[config.mk]
export PLATFORM = ihp-sg13g2
export DESIGN_NAME = ddma_flit_streamer
export DESIGN_NICKNAME = d
export VERILOG_FILES = /design/src/rtl/ddma_flit_streamer.sv
export SDC_FILE = /design/constraint.sdc
export NUM_CORES = 1
export LEC_CHECK = 0
export CORE_MARGIN = 20
export CORE_UTILIZATION = 50
export CTS_BUF_LIST = sg13g2_buf_8
export DETAILED_ROUTE_END_ITERATION = 10
export DONT_BUFFER_PORTS = 1
export GPL_TIMING_DRIVEN = 1
export PLACE_DENSITY = 0.67
export SYNTH_ARGS = -nofsm -noshare
export SYNTH_HDL_FRONTEND = slang
export SYNTH_SLANG_ARGS = --single-unit
[constraint.sdc]
create_clock -name clock -period 2.2 [get_ports clock]
set_input_delay 0.11 -clock clock [delete_from_list [all_inputs] [get_ports clock]]
set_output_delay 0.11 -clock clock [all_outputs]
set_load 0.1 [all_outputs]
[src/rtl/ddma_flit_streamer.sv]
// Transmit engine of the per-PE distributed DMA: reads a packet out of local memory
// through a 2-entry flit FIFO and streams it to the router local port under credit control.
module ddma_flit_streamer #(
  parameter int FLIT_WIDTH     = 16,
  parameter int MEM_ADDR_WIDTH = 16,
  parameter int NBYTES_WIDTH   = 16
) (
  input  logic                      clock,
  input  logic                      reset,
  input  logic                      cmd_in,
  input  logic [MEM_ADDR_WIDTH-1:0] addr_in,
  input  logic [NBYTES_WIDTH-1:0]   nbytes_in,
  output logic                      busy_out,
  output logic                      done_out,
  output logic                      rejected_out,
  output logic                      mem_en_out,
  output logic [MEM_ADDR_WIDTH-1:0] mem_addr_out,
  input  logic [FLIT_WIDTH-1:0]     mem_data_in,
  output logic                      tx_out,
  output logic [FLIT_WIDTH-1:0]     flit_out,
  input  logic                      credit_in
);

  typedef enum logic [1:0] {
    ST_IDLE = 2'd0,
    ST_RUN  = 2'd1,
    ST_DONE = 2'd2
  } state_t;

  localparam logic [MEM_ADDR_WIDTH-1:0] ADDR_ZERO = {MEM_ADDR_WIDTH{1'b0}};
  localparam logic [MEM_ADDR_WIDTH-1:0] ADDR_ONE  = {{(MEM_ADDR_WIDTH-1){1'b0}}, 1'b1};
  localparam logic [NBYTES_WIDTH-1:0]   NB_ZERO   = {NBYTES_WIDTH{1'b0}};
  localparam logic [NBYTES_WIDTH-1:0]   NB_ONE    = {{(NBYTES_WIDTH-1){1'b0}}, 1'b1};
  localparam logic [FLIT_WIDTH-1:0]     FLIT_ZERO = {FLIT_WIDTH{1'b0}};

  state_t                    state_r;
  state_t                    state_s;
  logic [MEM_ADDR_WIDTH-1:0] rd_addr_r;
  logic [NBYTES_WIDTH-1:0]   rd_left_r;
  logic [NBYTES_WIDTH-1:0]   tx_left_r;
  logic                      outst_r;
  logic [1:0]                count_r;
  logic [1:0]                count_s;
  logic [FLIT_WIDTH-1:0]     head_r;
  logic [FLIT_WIDTH-1:0]     head_s;
  logic [FLIT_WIDTH-1:0]     tail_r;
  logic [FLIT_WIDTH-1:0]     tail_s;
  logic                      rejected_r;

  logic                      pop_s;
  logic                      push_s;
  logic [2:0]                occ_s;
  logic                      issue_s;
  logic                      accept_s;
  logic                      reject_s;
  logic                      last_pop_s;

  // A pop frees its slot in the same cycle, so a read may be issued against it;
  // this keeps one flit per cycle flowing with only two FIFO entries.
  assign pop_s      = (count_r != 2'd0) & credit_in;
  assign push_s     = outst_r;
  assign occ_s      = {1'b0, count_r} + {2'b00, outst_r} - {2'b00, pop_s};
  assign issue_s    = (state_r == ST_RUN) & (rd_left_r != NB_ZERO) & (occ_s < 3'd2);
  assign last_pop_s = pop_s & (tx_left_r == NB_ONE);
  assign reject_s   = cmd_in & (state_r != ST_IDLE);

  // Next-state and command-accept decode
  always_comb begin
    state_s  = state_r;
    accept_s = 1'b0;
    case (state_r)
      ST_IDLE: begin
        if (cmd_in) begin
          accept_s = 1'b1;
          if (nbytes_in == NB_ZERO) begin
            state_s = ST_DONE;
          end else begin
            state_s = ST_RUN;
          end
        end else begin
          state_s = ST_IDLE;
        end
      end
      ST_RUN: begin
        if (last_pop_s) begin
          state_s = ST_DONE;
        end else begin
          state_s = ST_RUN;
        end
      end
      ST_DONE: state_s = ST_IDLE;
      default: state_s = ST_IDLE;
    endcase
  end

  // FIFO next contents: push takes returning read data, pop shifts tail to head
  always_comb begin
    head_s  = head_r;
    tail_s  = tail_r;
    count_s = count_r;
    case ({push_s, pop_s})
      2'b10: begin
        if (count_r == 2'd0) begin
          head_s = mem_data_in;
        end else begin
          tail_s = mem_data_in;
        end
        count_s = count_r + 2'd1;
      end
      2'b01: begin
        head_s  = tail_r;
        count_s = count_r - 2'd1;
      end
      2'b11: begin
        if (count_r == 2'd1) begin
          head_s = mem_data_in;
        end else begin
          head_s = tail_r;
          tail_s = mem_data_in;
        end
      end
      default: begin
        head_s  = head_r;
        tail_s  = tail_r;
        count_s = count_r;
      end
    endcase
  end

  // FSM state register
  always_ff @(posedge clock or posedge reset) begin
    if (reset) begin
      state_r <= ST_IDLE;
    end else begin
      state_r <= state_s;
    end
  end

  // Read-side address/count and in-flight read tracking
  always_ff @(posedge clock or posedge reset) begin
    if (reset) begin
      rd_addr_r <= ADDR_ZERO;
      rd_left_r <= NB_ZERO;
      outst_r   <= 1'b0;
    end else begin
      outst_r <= issue_s;
      if (accept_s) begin
        rd_addr_r <= addr_in;
        rd_left_r <= nbytes_in;
      end else if (issue_s) begin
        rd_addr_r <= rd_addr_r + ADDR_ONE;
        rd_left_r <= rd_left_r - NB_ONE;
      end
    end
  end

  // Flits still to be accepted by the router
  always_ff @(posedge clock or posedge reset) begin
    if (reset) begin
      tx_left_r <= NB_ZERO;
    end else if (accept_s) begin
      tx_left_r <= nbytes_in;
    end else if (pop_s) begin
      tx_left_r <= tx_left_r - NB_ONE;
    end
  end

  // FIFO storage and occupancy
  always_ff @(posedge clock or posedge reset) begin
    if (reset) begin
      head_r  <= FLIT_ZERO;
      tail_r  <= FLIT_ZERO;
      count_r <= 2'd0;
    end else begin
      head_r  <= head_s;
      tail_r  <= tail_s;
      count_r <= count_s;
    end
  end

  // Rejected-command pulse, one cycle after the offending cmd_in
  always_ff @(posedge clock or posedge reset) begin
    if (reset) begin
      rejected_r <= 1'b0;
    end else begin
      rejected_r <= reject_s;
    end
  end

  assign busy_out     = (state_r == ST_RUN);
  assign done_out     = (state_r == ST_DONE);
  assign rejected_out = rejected_r;
  assign mem_en_out   = issue_s;
  assign mem_addr_out = rd_addr_r;
  assign tx_out       = (count_r != 2'd0);
  assign flit_out     = head_r;

endmodule

After elaboration in Yosys (flattened, before gate mapping)
Cells that the tools add are included.
{ "op_classes": {"add_sub_neg": 7, "n_mul": 0, "n_div": 0, "magnitude_cmp": 1, "eq_ne": 10, "shifts": 0, "mux": 19, "n_bitwise": 5, "n_reduce_logical": 13} }
{ "ops": {"columns": ["operator", "n"], "rows": [
  ["$mux W16", 10],
  ["$pmux W16 S3", 1],
  ["$pmux W16 S2", 1],
  ["$sub A16 B1 Y16 const B", 2],
  ["$add A16 B1 Y16 const B", 1],
  ["$eq A16 B1 Y1 const B", 1],
  ["$logic_not A16 Y1", 1],
  ["$reduce_bool A16 Y1", 1],
  ["$reduce_bool A2 Y1", 6],
  ["$pmux W2 S2", 2],
  ["$eq A2 B1 Y1 const B", 3],
  ["$eq A2 B2 Y1 const B", 3],
  ["$mux W2", 3],
  ["$ne A2 B2 Y1 const B", 3],
  ["$and A1 B1 Y1", 5],
  ["$logic_not A2 Y1", 2],
  ["$add A2 B1 Y3", 1],
  ["$lt A3 B2 Y1 const B", 1],
  ["$reduce_and A3 Y1", 1],
  ["$reduce_bool A3 Y1", 1],
  ["$sub A3 B1 Y3", 1],
  ["$add A2 B1 Y2 const B", 1],
  ["$mux W1", 2],
  ["$reduce_and A2 Y1", 1],
  ["$sub A2 B1 Y2 const B", 1]
]} }
{ "totals": {"register_bits": 86, "latch_bits": 0, "ram_bits": 0, "mem_bits_ro": 0, "input_bits": 52, "output_inout_bits": 37, "elab_cells": 64, "memories": 0} }

Depth between registers and ports, before layout
Gate-level depths: netlist of the first run.
{ "depth": {"word_depth": 7, "ltp_mapped": 10, "depth_no_buf": 8} }

Worst setup path before layout of the first run
No wires, ideal clock.
{ "synth_timing": {"kind": "reg2reg", "start": "register rd_addr_r[1], in the netlist mem_addr_out[1]", "end": "register rd_addr_r[15], in the netlist mem_addr_out[15]", "setup_time_ps": 129, "t_arrival_ps": 1654, "required_ps": 2071, "path_slack_ps": 417, "stages_incl_launch_ff": 9, "path_buffers": 2, "synth_period_minus_slack_ps": 1783, "cell_sequence": "dfrbpq_1 and4_1 buf_1 nand4_1 buf_1 nor4_1 nand3_1 xor2_1 o21ai_1"} }
{ "synth_between": {"elab_chain_cells": 3} }
{ "synth_rtl": {"columns": ["element", "line", "text"], "rows": [
  ["from (decl)", "38", "logic [MEM_ADDR_WIDTH-1:0] rd_addr_r;"],
  ["from (signal assigned)", "148", "rd_addr_r <= addr_in;"],
  ["from (signal assigned)", "151", "rd_addr_r <= rd_addr_r + ADDR_ONE;"],
  ["$add A16 B1 Y16", "151", null],
  ["$mux W16", "150", "end else if (issue_s) begin"],
  ["$mux W16", "147", "if (accept_s) begin"]
]} }
Every way passes these cells. The select of a mux whose other input is x is not followed.
A chain may end at the register's enable or synchronous reset.

Worst setup path in the final report of the first run
{ "layout_timing": {"start": "register rd_left_r[0]", "end": "output port mem_en_out"} }
{ "layout_between": {"elab_chain_cells": 3} }
{ "layout_rtl": {"columns": ["element", "line", "text"], "rows": [
  ["from (decl)", "39", "logic [NBYTES_WIDTH-1:0] rd_left_r;"],
  ["from (signal assigned)", "149", "rd_left_r <= nbytes_in;"],
  ["from (signal assigned)", "152", "rd_left_r <= rd_left_r - NB_ONE;"],
  ["$reduce_bool A16 Y1", "63", "assign issue_s = (state_r == ST_RUN) & (rd_left_r != NB_ZERO) & (occ_s < 3'd2);"],
  ["$and A1 B1 Y1 (2 in a row)", "63", null],
  ["to (decl)", "16", "output logic mem_en_out,"]
]} }
Every way passes these cells.

==> flow_summary.toml, run 1 <==
[floorplanning]
io_pins = 89
coreArea_um2 = 14900
well_tap_count = 0
row_count = 32
start_util_pct = 51.3
die_w_um = 164
die_y_um = 164
die_area_um2 = 26800

[status]
status = "complete, but fails checks"
violations = "max-fanout violations"

[setup_path]
path_cells = "nor4_2, nand4_1, o21ai_1, inv_2, buf_1, buf_1"
r2r-end = "mem_addr_out[5]$_DFFE_PP0P_"
cp-endpoint = "mem_en_out"
path_max_fanout = 8
critical_path.top_delay_family = "buffers and inverters"
cp.arrival_ns = 1.77
crit_path_max_incr_delay_ns = 0.32
worstSetupPathType = "reg2out"
crit_slowest_cell = "buf_1"
reg2reg_from = "rd_left_r[0]$_DFFE_PP0P_"
crit_required_ns = 2.09
cp-start-kind = "flop"
reg2regPathDepth = 8
crit_cells = 6
ff2ff_setup_slack_ns = 0.37
worstPathBufferInverterCount = 3
crit_start = "rd_left_r[0]$_DFFE_PP0P_"
crit_top_cell = "buf_1"
critPathCaptureType = "primary output"

[routing]
wl_per_cell_um = 27.6
vias = 3514
route.detailed.drc = 0
firstDrtPassIters = 4
wirelength_um = 15000
antenna_left = 0
drt-initial-drc-count = 165
via_per_inst = 6.48

[power]
power.switching_w = 0.00269
intPower_w = 0.00436
combPwrFrac_pct = 29.6
powerDensity_nw_per_um2 = 819
power_leakage_nw = 444
clock_power_share_pct = 13.8
p_seq_share_pct = 56.6
swShare_pct = 38.1
ir_drop_mv = 7.70

[synth]
synth_area_um2 = 7660
synth_cells = 466
avgSynthCellArea_um2 = 16.4
synth_nets = 518
netlist.area_leader.share_pct = 55.0
ys.warnings.count = 1
yosysTopAreaCell = "dfrbpq_1"
synthDistinctLibCells = 30
yosys-top-cells-area = "dfrbpq_1 55%, o21ai_1 8.9%, nand2_1 5.3%"
ys_ff_latch = 86
ys_seq_area_share_pct = 55.0

[cts]
root_buffer = "buf_8"
cts_resized = 0
cts.reportedPaths.clkPinSlew_ns = 0.03
htree_levels = 4
clkSinkCount = 86
cts_tree = "built"
cts_hold_buf = 15
post-cts-setup-buffers = 0
cts_buffers = 17
insertion_delay_ns = 0.23
cts_buffer_depth = 2

[placement]
dp_hpwl_um = 12000
portBuffers = 0
place_area_um2 = 7880
gp_congestion = 0.545

[global_routing]
grt_pass1_wl_um = 23500
track_usage_pct = 7.77
grt_pass1_vias = 3576
grt_start_max_net_pins = 17
grt_overflow = 0
antenna_found_initial = 0

[sta]
clock_skew_ns = 0.00286
min_period_ns = 1.88
hold_viol = 0
setup_viol = 0
slew_headroom_pct = 79.9
fmax_mhz = 533
drv_fanout = 1
period_share_pct = 85.3
maxSlewViolCount = 0
rsz0062_at_grt = "false"
setup_tns_ns = 0
worst_slew_pin_slew_ns = 0.505

[cells_and_area]
area_growth_pct = 12.3
final_cell_mix = "86 x dfrbpq_1, 75 x o21ai_1, 58 x buf_1"
layout-drive-gt1-share_pct = 3.69
layout_commonest_cell = "dfrbpq_1"
nets = 586
finalInstanceArea_um2 = 8600
n_antenna_cell = 0

[hold_path]
hold_path.class = "in2reg"

[run]
drv_cap = 0
==> worst register-to-register path: cells and delay by family, from the launching register on <==
family | cells | stage delay [ns]
DFF | 1 | 0.20
buffers and inverters | 2 | 0.34
AOI/OAI and AO/OA | 3 | 0.40
and+or+nand+nor | 3 | 0.74
==> registers in the layout, summed over array words and instances (netlist names) <==
| signal | flops |
|---|---|
| flit_out | 16 |
| rejected_out | 1 |
| state_r | 2 |
| outst_r | 1 |
| count_r | 2 |
| tail_r | 16 |
| mem_addr_out | 16 |
| tx_left_r | 16 |
| rd_left_r | 16 |
==> power groups by stage <==
stage                     Clock (W)  Sequential (W)  Combinational [W]
after CTS                  0.000990         0.00399            0.00208
final                      0.000971         0.00398            0.00209
after global placement            0         0.00399            0.00200
after global routing        0.00105         0.00404            0.00230
after detailed placement          0         0.00401            0.00206
after floorplan                   0         0.00427            0.00130
==> worst min-delay path by stage <==
| stage | startpoint | slack [ns] | to | cells past startpoint |
|---|---|---|---|---|
| after floorplan | cmd_in | 0.20 | rejected_out$_DFF_PP0_ | 1 |
| after global placement | cmd_in | 0.21 | rejected_out$_DFF_PP0_ | 1 |
| after detailed placement | cmd_in | 0.20 | rejected_out$_DFF_PP0_ | 1 |
| after CTS | nbytes_in[1] | 0.0006 | tx_left_r[1]$_DFFE_PP0P_ | 2 |
| after global routing | nbytes_in[14] | 0.0004 | tx_left_r[14]$_DFFE_PP0P_ | 2 |
| final | nbytes_in[12] | 0.009 | tx_left_r[12]$_DFFE_PP0P_ | 2 |
==> per-stage QoR <==
step	setup WS, ns	utilization (%)	cells	hold WS (ns)	power (W)
global placement	0.502	52.8	499	0.205	0.00600
global route	0.190	57.6	542	0.000367	0.00739
floorplan	0.394	-	466	0.200	0.00557
finish	0.324	57.6	542	0.00932	0.00704
CTS	0.337	57.5	541	0.000594	0.00706
detailed placement	0.424	52.8	499	0.204	0.00607
==> synthesized netlist by cell type <==
master    number
buf_4          1
and3_1         5
inv_1         34
nand3_1       21
nand4_1        5
nor3_1        13
xnor2_1       15
and4_1         3
and2_1         4
a221oi_1       5
xor2_1         6
dfrbpq_1      86
nand3b_1       2
buf_2          4
mux2_1         1
or3_1          1
inv_2          1
o21ai_1       75
nor4_2         1
nand2_1       56
nand2b_1      12
a21o_1         6
or4_1          1
nor4_1        14
or2_1          3
nor2b_1        4
a22oi_1       21
buf_1         21
a21oi_1       16
nor2_1        29
==> area by class of cell <==
type,count,area [µm²]
clock inverters,10,54.4
flip-flops and latches,86,4210
fillers,808,6320
clock buffers,17,401
repair buffers,75,691
multi-input cells,319,3050
inverters,35,192
==> layer usage <==
layer   global-route usage [%]  vias up  wire length (µm)
Metal1                       -     1841                 -
Metal2                    19.4     1614              7860
Metal3                    12.5       59              6850
Metal4                       0        0               267
Metal5                       0        -                 0
==> logic make-up (layout without fill, tap and decap cells) <==
group | after synthesis | after routing | synth area share (%)
flip-flops | 86 | 86 | 55.0
AND/OR/NAND/NOR | 174 | 174 | 19.9
XOR/XNOR | 21 | 21 | 3.98
AO/OA/AOI/OAI | 123 | 123 | 15.7
multiplexers | 1 | 1 | 0.237
buffers and inverters | 61 | 137 | 5.17
(Power assumes the default switching activity.)
==> run 2, diff against run 1 <==
==> constraint.sdc (replaced) <==
create_clock -name clock -period 2.2 [get_ports clock]
set_input_delay 0.22 -clock clock [delete_from_list [all_inputs] [get_ports clock]]
set_output_delay 0.22 -clock clock [all_outputs]
set_load 0.1 [all_outputs]
==> run 2 against run 1 <==
Against the previous run: the flow still finishes with violations (max-fanout violations); sequential share of layout area rose by 1.6 points; maximum frequency up 2.2%; first-iteration DRC count up 14%; clock power hardly changed; clock-buffer cell count is the same; critical path depth is 1 lower; final cell count fell by 3.3%.
==> flow_summary.toml, run 2 (synthesized netlist as in run 1, its figures left out) <==
[status]
status = "complete, but fails checks"
violations = "max-fanout violations"

[floorplanning]
row_count = 32
io_pins = 89
die_y_um = 164
die_w_um = 164
coreArea_um2 = 14900
die_area_um2 = 26800
start_util_pct = 51.3
well_tap_count = 0

[sta]
fmax_mhz = 545
setup_tns_ns = 0
period_share_pct = 83.4
slew_headroom_pct = 78.7
worst_slew_pin_slew_ns = 0.535
setup_viol = 0
maxSlewViolCount = 0
min_period_ns = 1.84
drv_fanout = 1
clock_skew_ns = 0.00439
rsz0062_at_grt = "false"
hold_viol = 0

[setup_path]
critPathCaptureType = "primary output"
crit_required_ns = 1.98
reg2regPathDepth = 8
path_max_fanout = 7
ff2ff_setup_slack_ns = 0.37
reg2reg_from = "rd_left_r[0]$_DFFE_PP0P_"
cp-start-kind = "flop"
worstSetupPathType = "reg2out"
r2r-end = "mem_addr_out[1]$_DFFE_PP0P_"
cp.arrival_ns = 1.62

[cts]
cts_buffer_depth = 2
cts.reportedPaths.clkPinSlew_ns = 0.03
cts_buffers = 17
cts_resized = 0
cts_tree = "built"
cts_hold_buf = 0
htree_levels = 4
clkSinkCount = 86
post-cts-setup-buffers = 0
insertion_delay_ns = 0.23
root_buffer = "buf_8"

[global_routing]
grt_overflow = 0
grt_pass1_vias = 3485
antenna_found_initial = 0
grt_pass1_wl_um = 22900
track_usage_pct = 7.58
grt_start_max_net_pins = 17

[routing]
wirelength_um = 14600
via_per_inst = 6.59
wl_per_cell_um = 27.9
antenna_left = 0
firstDrtPassIters = 4
drt-initial-drc-count = 188
route.detailed.drc = 0
vias = 3452

[cells_and_area]
layout_commonest_cell = "dfrbpq_1"
finalInstanceArea_um2 = 8330
layout-drive-gt1-share_pct = 3.82
utilization_pct = 55.8
final_cell_mix = "86 x dfrbpq_1, 75 x o21ai_1, 56 x nand2_1, 56 x buf_1, 44 x inv_1"
n_antenna_cell = 0
nets = 568
area_growth_pct = 8.79

[hold_path]
holdPathEnd = "rejected_out$_DFF_PP0_"
hold_depth = 1
hold_start = "cmd_in"
hold_path.class = "in2reg"

[power]
ir_drop_mv = 10.6
powerDensity_nw_per_um2 = 839
power_leakage_nw = 456

[placement]
gp_congestion = 0.536
portBuffers = 0
place_area_um2 = 7870
dp_hpwl_um = 11600

[run]
drv_cap = 0
==> run 2: changes by cell type in the layout (fill, tap and decap cells not counted) <==
cell           before  now
dlygate4sd3_1      16    0
buf_2               1    0
buf_1              58   56
buf_4               0    1
==> run 2: per-stage QoR <==
| step | hold slack [ns] | total power, W | worst slack [ns] | instances |
|---|---|---|---|---|
| detailed placement | 0.278 | 0.00603 | 0.408 | 497 |
| finish | 0.0836 | 0.00699 | 0.364 | 524 |
| global placement | 0.271 | 0.00598 | 0.468 | 497 |
| CTS | 0.0718 | 0.00701 | 0.366 | 524 |
| floorplan | 0.263 | 0.00557 | 0.284 | 466 |
| global route | 0.0736 | 0.00735 | 0.231 | 524 |
==> run 2: where the power goes <==
part	internal, W	total, W	switching (W)
registers	0.00311	0.00398	0.000876
clock network	0.000576	0.000970	0.000394
logic	0.000649	0.00203	0.00138
total	0.00433	0.00699	0.00265
==> run 2: layout make-up <==
cell class,instances,area (µm²)
Multi-Input combinational cell,319,3050
Clock buffer,17,401
Clock inverter,10,54.4
Sequential cell,86,4210
Fill cell,808,6590
Timing Repair Buffer,57,421
Inverter,35,192
==> run 2: how the worst max path moves through the flow <==
stage          slack, ns  cells after the start                startpoint                     endpoint
2_1_floorplan       0.28                      1                     reset       count_r[0]$_DFFE_PP0P_
3_3_place_gp        0.47                      8  rd_left_r[0]$_DFFE_PP0P_  mem_addr_out[3]$_DFFE_PP0P_
3_5_place_dp        0.41                      8  rd_left_r[0]$_DFFE_PP0P_  mem_addr_out[1]$_DFFE_PP0P_
4_1_cts             0.37                      5  rd_left_r[0]$_DFFE_PP0P_                   mem_en_out
5_1_grt             0.23                      5  rd_left_r[0]$_DFFE_PP0P_                   mem_en_out
6_report            0.36                      5  rd_left_r[0]$_DFFE_PP0P_                   mem_en_out
==> run 2: worst max-delay path, cell delays in order, from the launching register on <==
cell,delay (ns)
dfrbpq_1,0.21
nor4_2,0.26
nand4_1,0.25
o21ai_1,0.19
inv_2,0.10
buf_1,0.37
==> run 2: per-layer routing <==
layer | global-route usage, % | vias to the layer above | wire [µm]
Metal1 | - | 1792 | -
Metal2 | 18.7 | 1580 | 7270
Metal3 | 12.3 | 80 | 6860
Metal4 | 0.0344 | 0 | 477
Metal5 | 0 | - | 0
